[src/rtl/arb_mux2_rr_pkg.sv]
// Shared types for the two-source round-robin arbiter and its datapath mux.
package arb_mux2_rr_pkg;

  typedef enum logic [1:0] {
    IDLE  = 2'd0,
    GNT_A = 2'd1,
    GNT_B = 2'd2
  } state_t;

  localparam logic SEL_A = 1'b0;
  localparam logic SEL_B = 1'b1;

endpackage : arb_mux2_rr_pkg

[src/rtl/arb_mux2_rr_mux2_w.sv]
// Parameterised W-bit combinational 2:1 mux (sel = 0 -> a, sel = 1 -> b).
module mux2_w
  import arb_mux2_rr_pkg::*;
#(
  parameter int unsigned W = 8
) (
  input  logic         sel,
  input  logic [W-1:0] a,
  input  logic [W-1:0] b,
  output logic [W-1:0] y_c
);

  always_comb begin
    y_c = a;
    if (sel == SEL_B) y_c = b;
  end

endmodule : mux2_w

[src/rtl/arb_mux2_rr.sv]
// Two-requester round-robin arbiter with burst limit, owning a W-bit 2:1 mux
// whose output is registered with a valid strobe.
module arb_mux2_rr
  import arb_mux2_rr_pkg::*;
#(
  parameter int unsigned W         = 8,
  parameter int unsigned MAX_BURST = 4
) (
  input  logic         clk,
  input  logic         rst_n,
  input  logic         req_a,
  input  logic         req_b,
  input  logic [W-1:0] dat_a,
  input  logic [W-1:0] dat_b,
  output logic         gnt_a,
  output logic         gnt_b,
  output logic         sel,
  output logic [W-1:0] sal,
  output logic         sal_vld
);

  localparam int unsigned CW = $clog2(MAX_BURST + 1);

  state_t          state;
  state_t          state_nxt;
  logic            last_served;
  logic [CW-1:0]   cnt;
  logic [CW-1:0]   cnt_nxt;
  logic [W-1:0]    mux_y;
  logic            req_own;
  logic            req_oth;
  logic            beat;
  logic            cnt_full;
  logic            release_grant;

  mux2_w #(.W(W)) u_mux (
    .sel (sel),
    .a   (dat_a),
    .b   (dat_b),
    .y_c (mux_y)
  );

  // Beat, burst-limit and release decode for the current owner.
  always_comb begin
    req_own = 1'b0;
    req_oth = 1'b0;
    case (state)
      GNT_A: begin
        req_own = req_a;
        req_oth = req_b;
      end
      GNT_B: begin
        req_own = req_b;
        req_oth = req_a;
      end
      default: ;
    endcase
    beat          = (state != IDLE) && req_own;
    cnt_nxt       = cnt + CW'(1);
    cnt_full      = beat && (cnt_nxt == CW'(MAX_BURST));
    release_grant = (state != IDLE) && (!req_own || (cnt_full && req_oth));
  end

  // Next-state: ties from IDLE go to whoever was not served last; a release
  // hands straight over to a waiting peer with no idle bubble.
  always_comb begin
    state_nxt = state;
    case (state)
      IDLE: begin
        if (req_a && (!req_b || last_served == SEL_B)) state_nxt = GNT_A;
        else if (req_b)                                state_nxt = GNT_B;
      end
      GNT_A: if (release_grant) state_nxt = req_b ? GNT_B : IDLE;
      GNT_B: if (release_grant) state_nxt = req_a ? GNT_A : IDLE;
      default: state_nxt = IDLE;
    endcase
  end

  always_ff @(posedge clk or negedge rst_n) begin
    if (!rst_n) begin
      state       <= IDLE;
      last_served <= SEL_B;
      cnt         <= '0;
      gnt_a       <= 1'b0;
      gnt_b       <= 1'b0;
      sel         <= SEL_A;
      sal         <= '0;
      sal_vld     <= 1'b0;
    end else begin
      state   <= state_nxt;
      gnt_a   <= (state_nxt == GNT_A);
      gnt_b   <= (state_nxt == GNT_B);
      sel     <= (state_nxt == GNT_B) ? SEL_B : SEL_A;
      sal_vld <= beat;
      if (beat) sal <= mux_y;

      // A full burst with no competitor just restarts the count.
      if (release_grant) begin
        last_served <= (state == GNT_B) ? SEL_B : SEL_A;
        cnt         <= '0;
      end else if (beat) begin
        cnt <= cnt_full ? '0 : cnt_nxt;
      end
    end
  end

  a_gnt_onehot : assert property (@(posedge clk) disable iff (!rst_n) !(gnt_a && gnt_b));
  a_sel_gnt_b  : assert property (@(posedge clk) disable iff (!rst_n) sel == gnt_b);
  a_cnt_bound  : assert property (@(posedge clk) disable iff (!rst_n) cnt <= CW'(MAX_BURST));

endmodule : arb_mux2_rr

[config.mk]
export PLATFORM = asap7
export DESIGN_NAME = arb_mux2_rr
export DESIGN_NICKNAME = d
export VERILOG_FILES = /design/src/rtl/arb_mux2_rr_pkg.sv /design/src/rtl/arb_mux2_rr_mux2_w.sv /design/src/rtl/arb_mux2_rr.sv
export SDC_FILE = /design/constraint.sdc
export NUM_CORES = 1
export LEC_CHECK = 0
export ABC_AREA = 1
export BUFFER_PORTS_ARGS = -buffer_cell BUFx4_ASAP7_75t_R
export CAP_MARGIN = 20
export CORE_ASPECT_RATIO = 0.9
export CORE_UTILIZATION = 45
export CORNER = BC
export CTS_CLUSTER_SIZE = 14
export DETAILED_ROUTE_END_ITERATION = 7
export PLACE_DENSITY = 0.71
export SYNTH_ARGS = -nofsm -noshare
export SYNTH_HDL_FRONTEND = slang
export SYNTH_SLANG_ARGS = --single-unit
[constraint.sdc]
# times in ps, capacitances in fF
create_clock -name clk -period 210 [get_ports clk]
set_clock_uncertainty 20 [all_clocks]
set_input_delay 42 -clock clk [delete_from_list [all_inputs] [get_ports clk]]
set_output_delay 42 -clock clk [all_outputs]
set_load 1 [all_outputs]
[asap7_excerpts/config.mk]
# Some lines of asap7/config.mk
# The design's config.mk overrides what is set with ?=.
export DONT_USE_CELLS          = *x1p*_ASAP7* *xp*_ASAP7*
export DONT_USE_CELLS          += SDF* ICG*
export MIN_ROUTING_LAYER       ?= M2
export MIN_CLK_ROUTING_LAYER   ?= M4
export MAX_ROUTING_LAYER       ?= M7
[asap7_excerpts/tech.lef]
# Some lines of asap7/lef/asap7_tech_1x_201209.lef
LAYER M2
  TYPE ROUTING ;
  DIRECTION HORIZONTAL ;
  WIDTH 0.018 ;
  PITCH 0.045 0.036 ;
END M2
LAYER M3
  TYPE ROUTING ;
  DIRECTION VERTICAL ;
  PITCH 0.036 ;
  WIDTH 0.018 ;
END M3
LAYER M4
  TYPE ROUTING ;
  DIRECTION HORIZONTAL ;
  PITCH 0.048 ;
  WIDTH 0.024 ;
END M4
LAYER M5
  TYPE ROUTING ;
  DIRECTION VERTICAL ;
  PITCH 0.048 ;
  WIDTH 0.024 ;
END M5
LAYER M6
  TYPE ROUTING ;
  DIRECTION HORIZONTAL ;
  PITCH 0.064 ;
  WIDTH 0.032 ;
END M6
LAYER M7
  TYPE ROUTING ;
  DIRECTION VERTICAL ;
  PITCH 0.064 ;
  WIDTH 0.032 ;
  TYPE ROUTING ;
  DIRECTION VERTICAL ;
END M7
# Some lines of asap7/lef/asap7sc7p5t_28_R_1x_220121a.lef
SITE asap7sc7p5t
  CLASS CORE ;
  SIZE 0.054 BY 0.270 ;
END asap7sc7p5t
[asap7_excerpts/setRC.tcl]
# Some lines of asap7/setRC.tcl
# kohm/um and fF/um, for estimates until the routed wires are extracted.
set_layer_rc -layer M2 -resistance 4.62311E-02 -capacitance 1.84542E-01
set_layer_rc -layer M3 -resistance 3.63251E-02 -capacitance 1.53955E-01
set_layer_rc -layer M4 -resistance 2.03083E-02 -capacitance 1.89434E-01
set_layer_rc -layer M5 -resistance 1.93005E-02 -capacitance 1.71593E-01
set_layer_rc -layer M6 -resistance 1.18619E-02 -capacitance 1.76146E-01
set_layer_rc -layer M7 -resistance 1.25311E-02 -capacitance 1.47030E-01
set_wire_rc -signal -resistance 3.23151E-02 -capacitance 1.73323E-01
set_wire_rc -clock -resistance 5.13971E-02 -capacitance 1.44549E-01
[asap7_excerpts/cells.lib]
/* Excerpt of the cell library that the flow read, with its values unchanged. It holds, for a
   selection of cell families, the type with the most instances after synthesis. It also covers part
   of the worst setup path after layout. Delay tables are given for some arcs of that path. Further
   tables are examples, with their first few index points only. Units and nominal conditions, the
   same in each file, are given once. Everything else is left out. */
/* asap7/lib/NLDM/asap7sc7p5t_INVBUF_RVT_FF_nldm_220122.lib.gz */
library (asap7sc7p5t_INVBUF_RVT_FF_nldm_211120) {
  delay_model : table_lookup;
  capacitive_load_unit (1,ff);
  leakage_power_unit : "1pW";
  time_unit : "1ps";
  voltage_unit : "1V";
  nom_temperature : 0;
  nom_voltage : 0.77;
  operating_conditions (PVT_0P77V_0C) {
    process : 1;
    temperature : 0;
    voltage : 0.77;
  }
  lu_table_template (delay_template_7x7_x1) {
    variable_1 : input_net_transition;
    variable_2 : total_output_net_capacitance;
  }
  cell (BUFx4_ASAP7_75t_R) {
    area : 0.10206;
    pin (Y) {
      direction : output;
      function : "A";
      timing () {
        related_pin : "A";
        timing_sense : positive_unate;
        timing_type : combinational;
        cell_rise (delay_template_7x7_x1) {
          index_1 ("5, 10, 20, 40, 80, 160, 320");
          index_2 ("2.88, 5.76, 11.52, 23.04, 46.08, 92.16, 184.32");
          values ( \
            "17.9418, 20.6091, 25.1072, 33.219, 48.7811, 79.6383, 141.174", \
            "19.4929, 22.2241, 26.7628, 34.855, 50.4022, 81.2992, 142.764", \
            "22.6094, 25.2545, 29.7397, 37.8495, 53.421, 84.278, 145.832", \
            "27.7883, 30.476, 35.002, 43.107, 58.6292, 89.4103, 150.934", \
            "34.7753, 37.6131, 42.2646, 50.5174, 65.9695, 96.7845, 158.318", \
            "43.6238, 46.7362, 51.6279, 59.911, 75.4447, 106.239, 167.872", \
            "54.4614, 57.9455, 63.2893, 71.9323, 87.4687, 118.128, 179.494" \
          );
        }
      }
    }
    pin (A) {
      direction : input;
      capacitance : 0.581966;
      rise_capacitance : 0.581966;
      fall_capacitance : 0.581489;
    }
  }
  cell (INVx1_ASAP7_75t_R) {
    area : 0.04374;
    leakage_power () {
      value : 32.6162;
    }
    pin (Y) {
      direction : output;
      function : "!A";
    }
    pin (A) {
      direction : input;
      capacitance : 0.683716;
      rise_capacitance : 0.683678;
      fall_capacitance : 0.683716;
    }
  }
  cell (INVx3_ASAP7_75t_R) {
    area : 0.0729;
    pin (Y) {
      direction : output;
      function : "!A";
      timing () {
        related_pin : "A";
        timing_sense : negative_unate;
        timing_type : combinational;
        cell_rise (delay_template_7x7_x1) {
          index_1 ("5, 10, 20, 40, 80, 160, 320");
          index_2 ("1.44, 2.88, 5.76, 11.52, 23.04, 46.08, 92.16");
          values ( \
            "4.33433, 5.65107, 8.23892, 13.3623, 23.5217, 43.7981, 84.3737", \
            "5.52383, 7.24391, 9.95335, 15.153, 25.1597, 45.4934, 86.1484", \
            "7.22276, 9.47072, 13.0249, 18.538, 28.7518, 48.9035, 89.4119", \
            "9.57215, 12.661, 17.4437, 24.6843, 35.7871, 55.9873, 96.3347", \
            "12.9264, 17.0005, 23.4641, 32.9358, 47.7739, 70.1984, 110.854", \
            "17.9092, 23.2924, 31.8372, 44.9038, 64.3855, 94.2093, 139.247", \
            "25.3584, 32.4478, 43.6872, 61.1956, 87.5443, 127.245, 186.824" \
          );
        }
      }
    }
    pin (A) {
      direction : input;
      capacitance : 1.95945;
      rise_capacitance : 1.95867;
      fall_capacitance : 1.95945;
    }
  }
}
/* asap7/lib/NLDM/asap7sc7p5t_SIMPLE_RVT_FF_nldm_211120.lib.gz */
library (asap7sc7p5t_SIMPLE_RVT_FF_nldm_250407) {
  cell (AND2x2_ASAP7_75t_R) {
    area : 0.08748;
    cell_leakage_power : 91.3895;
    leakage_power () {
      value : 91.3895;
    }
    pin (Y) {
      direction : output;
      function : "(A * B)";
    }
    pin (A) {
      direction : input;
      capacitance : 0.565527;
      rise_capacitance : 0.565527;
      fall_capacitance : 0.554236;
    }
    pin (B) {
      direction : input;
      capacitance : 0.577011;
      rise_capacitance : 0.576139;
      fall_capacitance : 0.577011;
    }
  }
  cell (NOR2x1_ASAP7_75t_R) {
    area : 0.08748;
    cell_leakage_power : 45.8729;
    leakage_power () {
      value : 45.8729;
    }
    pin (Y) {
      direction : output;
      function : "(!A * !B)";
    }
    pin (A) {
      direction : input;
      capacitance : 1.08944;
      rise_capacitance : 1.05275;
      fall_capacitance : 1.08944;
    }
    pin (B) {
      direction : input;
      capacitance : 1.10419;
      rise_capacitance : 1.10419;
      fall_capacitance : 1.10223;
    }
  }
}
/* asap7/lib/NLDM/asap7sc7p5t_SEQ_RVT_FF_nldm_220123.lib */
library (asap7sc7p5t_SEQ_RVT_FF_nldm_220123) {
  lu_table_template (delay_template_7x7) {
    variable_1 : input_net_transition;
    variable_2 : total_output_net_capacitance;
  }
  power_lut_template (passive_power_template_7x1) {
    variable_1 : input_transition_time;
  }
  cell (DFFASRHQNx1_ASAP7_75t_R) {
    area : 0.37908;
    leakage_power () {
      value : 190.671;
    }
    pin (QN) {
      direction : output;
      function : "IQN";
      timing () {
        related_pin : "CLK";
        timing_sense : non_unate;
        timing_type : rising_edge;
        cell_fall (delay_template_7x7) {
          index_1 ("5, 10, 20, 40, 80, 160, 320");
          index_2 ("0.72, 1.44, 2.88, 5.76, 11.52, 23.04, 46.08");
          values ( \
            "36.5224, 40.4407, 46.7566, 56.3899, 71.9257, 99.6584, 153.253", \
            "38.0546, 41.9779, 48.2945, 57.9249, 73.4601, 101.169, 154.744", \
            "40.8568, 44.7739, 51.0991, 60.73, 76.2625, 103.966, 157.508", \
            "45.0069, 48.9207, 55.2367, 64.8754, 80.4174, 108.155, 161.747", \
            "50.5199, 54.4289, 60.7485, 70.3828, 85.9414, 113.695, 167.257", \
            "57.7569, 61.6462, 67.9493, 77.5765, 93.1119, 120.851, 174.49", \
            "66.8251, 70.6945, 76.9778, 86.5942, 102.135, 129.85, 183.41" \
          );
        }
      }
    }
    pin (CLK) {
      direction : input;
      capacitance : 0.503152;
      rise_capacitance : 0.503152;
      fall_capacitance : 0.502958;
      internal_power () {
        when : "(!D * !RESETN * !SETN * !QN)";
        rise_power (passive_power_template_7x1) {
          index_1 ("5, 10");
          values ( \
            "0.3345, 0.32966" \
          );
        }
      }
    }
    pin (D) {
      direction : input;
      capacitance : 0.623429;
      rise_capacitance : 0.623429;
      fall_capacitance : 0.620511;
    }
    pin (RESETN) {
      direction : input;
      capacitance : 0.802909;
      rise_capacitance : 0.802909;
      fall_capacitance : 0.800303;
    }
    pin (SETN) {
      direction : input;
      capacitance : 1.16446;
      rise_capacitance : 1.16211;
      fall_capacitance : 1.16446;
    }
    ff (IQN,IQNN) {
      clear : "!SETN";
      clocked_on : "CLK";
      next_state : "!D";
      preset : "!RESETN";
    }
  }
}
# Use of the excerpt's cells after synthesis
[synth_cell_usage]
columns = ["cell", "n", "total_area_um2"]
rows = [
  ["NOR2x1", 17, 1.487],
  ["DFFASRHQNx1", 15, 5.686],
  ["INVx1", 13, 0.569],
  ["AND2x2", 9, 0.787],
  ["INVx3", 2, 0.146],
  ["types not in the excerpt (15)", 49, 5.438],
  ["total", 105, 14.113],
]

# Worst setup path after layout, arc by arc
# With extracted wires. A load is pins plus wire; the timer also models wire resistance, so a delay can differ from the table's value at that load.
[layout_path_start]
kind = "flip-flop to output port"
launch_clk_at_ps = 31.2
[layout_arcs]
columns = ["cell", "pins", "edges", "wire_delay_in_ps", "input_slew_ps", "load_cap_fF", "arc_delay_ps", "out_arrival_ps"]
rows = [
  ["DFFASRHQNx1", "CLK -> QN", "rise -> fall", 0.0, 19.3, 2.85, 50.7, 81.9],
  ["INVx3", "A -> Y", "fall -> rise", 0.1, 26.9, 3.16, 10.9, 92.9],
  ["BUFx3", "A -> Y", "rise -> rise", 0.2, 13.3, 11.46, 23.5, 116.5],
  ["BUFx4", "A -> Y", "rise -> rise", 0.6, 27.0, 1.15, 22.8, 139.9],
]
[layout_path_end]
arrival_time_ps = 140.0
t_required_ps = 148.0
slack_ps = 8.0

==> out/qor.csv <==
metric;value;unit
logic gate share of total power;62.0;%
DRT iter0 DRCs;12;
vias in the first global route;1071;
internal power;433.7;uW
commonest cells after routing, fill and taps aside;BUFx4, NOR2x1, DFFASRHQNx1, TIEHIx1, INVx1;
Seq pwr share;30.0;%
Slew Limit Fails;0;
critical path required time;148;ps
post-synth cell types;20;
clock root cell;BUFx2;
WP data arrival;140;ps
first-pass GRT wire length;450;microns
xor/xnor share of the synthesized area;1.136;%
via count;1045;
crit path max-delay cell type;DFFASRHQNx1;
M2 Routed Length;94;microns
max layer used;M5;
WL M3;123;microns
post-route minimum period;202.0;ps
Total Wirelength;266;microns
H-Tree Depth;1;
remaining global-route overflow;0;
Avg Inst Size Synth;0.1344;sq um
final setup fails;0;
row cnt;19;
DRC;0;
Starting Density;47.17;%
setup tns final;0;ps
simple-gate share of the synthesized area;26.34;%
Post-Synthesis Cell Area;14.11;sq um
Synth warnings;1;
CTS tree;done;
Reg-to-Reg Start;state[0];
R2R cell count;5;
unrepaired setup endpoints after global routing;false;
FF+latch count, synth;15;
maxcap violations;0;
Rel. slew slack;81.28;%
Worst-Margin Slew;59.89;ps
largest net degree at the start of global routing;22;
Worst path depth;3;
Compound-Gate Fraction of Synth Area;22.42;%
buffer and inverter count on the worst path;3;
Port Buffers;31;
Skew-Pair Late Insertion Delay;31;ps
die width;7.903;microns
clock-pin transition on the worst setup and hold timing paths;19;ps
PwrDens;37880;nW/um^2
Peak Freq;4950;MHz
commonest non-fill, non-tap cell in the layout;BUFx4;
status;completed;
clock network fraction of total power;8.1;%
clock sink total;15;
TritonCTS Buffers;3;
Switch Pwr;299.1;uW
worst vdd ir;18.78;mV
Placer Congestion;0.4677;
Clock Path Buffers;2;
Detail Route Antenna Nets;0;
GRT Total Usage;6.234;%
CP top delay family;buffers and inverters;
layout cell share with drive strength beyond 1;41.29;%
Wirelength per Cell;1.378;microns
CP Cell Sequence;INVx3, BUFx3, BUFx4;
Startpoint Class;flop;
register-to-register setup slack;16;ps
nets@finish;176;
Critical Path End Type;output port;
post-synthesis adder-cell area fraction;0;%
n_diodes;0;
I/O Pins;32;
Post-DP HPWL;211;microns
post_cts resized;0;
Worst Path Max Fanout;13;
Core ar.;29.92;sq um
worst slack, placed;20.77;ps
Vias/cell;5.415;
Die Y;7.313;microns
main combinational cell family by area after synthesis;simple AND/OR/NAND/NOR gates;
die area;57.79;sq um
Sw Share;40.82;%
fin crit share;96.21;%
Final Hold Vio Count;0;
Area Growth Syn to Fin;37.09;%
DR pass1 iterations;2;
Seq/Total Area, Yosys;40.29;%
wire length on M4;29;microns
CP max stage delay;51;ps
Min-Delay Path Class;in2async;
critical path class;reg2out;
worst reg2reg path endpoint;last_served;
Mapped Cells;105;
Pleak;9.631;nW
post-route setup slack;7.965;ps
[worst reg2reg max path, delay by kind of cell (launching register included)]
family           cells  stage delay [ps]
AND/OR/NAND/NOR      2               43
AO/OA/AOI/OAI        3               51
flip-flops           1               67
[state kept, by name, indices dropped and copies added (netlist names)]
| name | cells |
|---|---|
| cnt | 3 |
| last_served | 1 |
| gnt_b | 1 |
| state | 1 |
| sal | 8 |
| sal_vld | 1 |
[layout make-up]
class / instances / area (sq um)
tie: 15 / 0.6561
clock buffer: 4 / 0.2916
inverter: 16 / 0.8311
sequential: 15 / 5.686
timing repair buffer: 37 / 3.732
tap: 38 / 1.108
multi-input combinational: 68 / 7.042
fill: 166 / 10.57
[Yosys cell counts, drive strengths merged]
cell type | count | area (sq um)
INV | 16 | 0.8311
NAND2 | 6 | 0.6998
OAI22 | 1 | 0.1458
NAND3 | 2 | 0.3208
OAI21 | 6 | 0.6998
NOR3 | 2 | 0.3208
TIEHI | 1 | 0.04374
AO21 | 16 | 1.502
AOI21 | 7 | 0.8165
BUF | 5 | 0.5103
DFFASRHQN | 15 | 5.686
NOR2 | 17 | 1.487
OR4 | 1 | 0.1021
XOR2 | 1 | 0.1604
AND2 | 9 | 0.7873
[how the worst max path moves through the flow]
stage                        start          end  slack, ps
final                        gnt_b        gnt_b          8
after CTS                    gnt_b        gnt_b          8
after detailed placement  state[0]  last_served         21
after global placement    state[0]  last_served         23
after floorplan           state[0]  last_served         27
after global routing         gnt_b          sel          3
[timing repair]
item                                   4_1_cts  5_1_grt
hold buffers                                 1        0
setup endpoints to repair                    2        0
endpoints found under the hold margin       15        0
setup buffers                                1        0
[layer usage]
| layer | track usage (%) | vias up |
|---|---|---|
| M1 | - | 414 |
| M2 | 13.24 | 546 |
| M3 | 12.51 | 64 |
| M4 | 2.324 | 21 |
| M5 | 2.492 | 0 |
| M6 | 0 | 0 |
| M7 | 0 | - |
[metrics by stage]
stage / cells / area, sq um / hold slack (ps) / total power [mW] / utilization (%)
CTS: 193 / 19.35 / 2.132 / 0.7368 / 64.67
floorplan: 119 / 14.73 / -3.792 / 0.5600 / -
global placement: 187 / 18.90 / 20.80 / 0.6678 / 63.16
detailed placement: 187 / 18.90 / 21.24 / 0.6718 / 63.16
global route: 193 / 19.35 / 1.205 / 0.7614 / 64.67
finish: 193 / 19.35 / 2.460 / 0.7329 / 64.67
[power by group through the flow]
stage          logic [mW]  registers, mW  clock network (mW)
2_1_floorplan       0.338          0.222                   0
3_3_place_gp        0.442          0.226                   0
3_5_place_dp        0.445          0.227                   0
4_1_cts             0.457          0.220              0.0606
5_1_grt             0.475          0.222              0.0636
6_report            0.454          0.220              0.0591
[cell families after synthesis]
| family | Yosys count |
|---|---|
| and+or+nand+nor | 37 |
| AOI/OAI and AO/OA | 30 |
| buffers and inverters | 21 |
| DFF | 15 |
| xor gates and xnor gates | 1 |
| other | 1 |
Power figures use the tool's default switching activity.
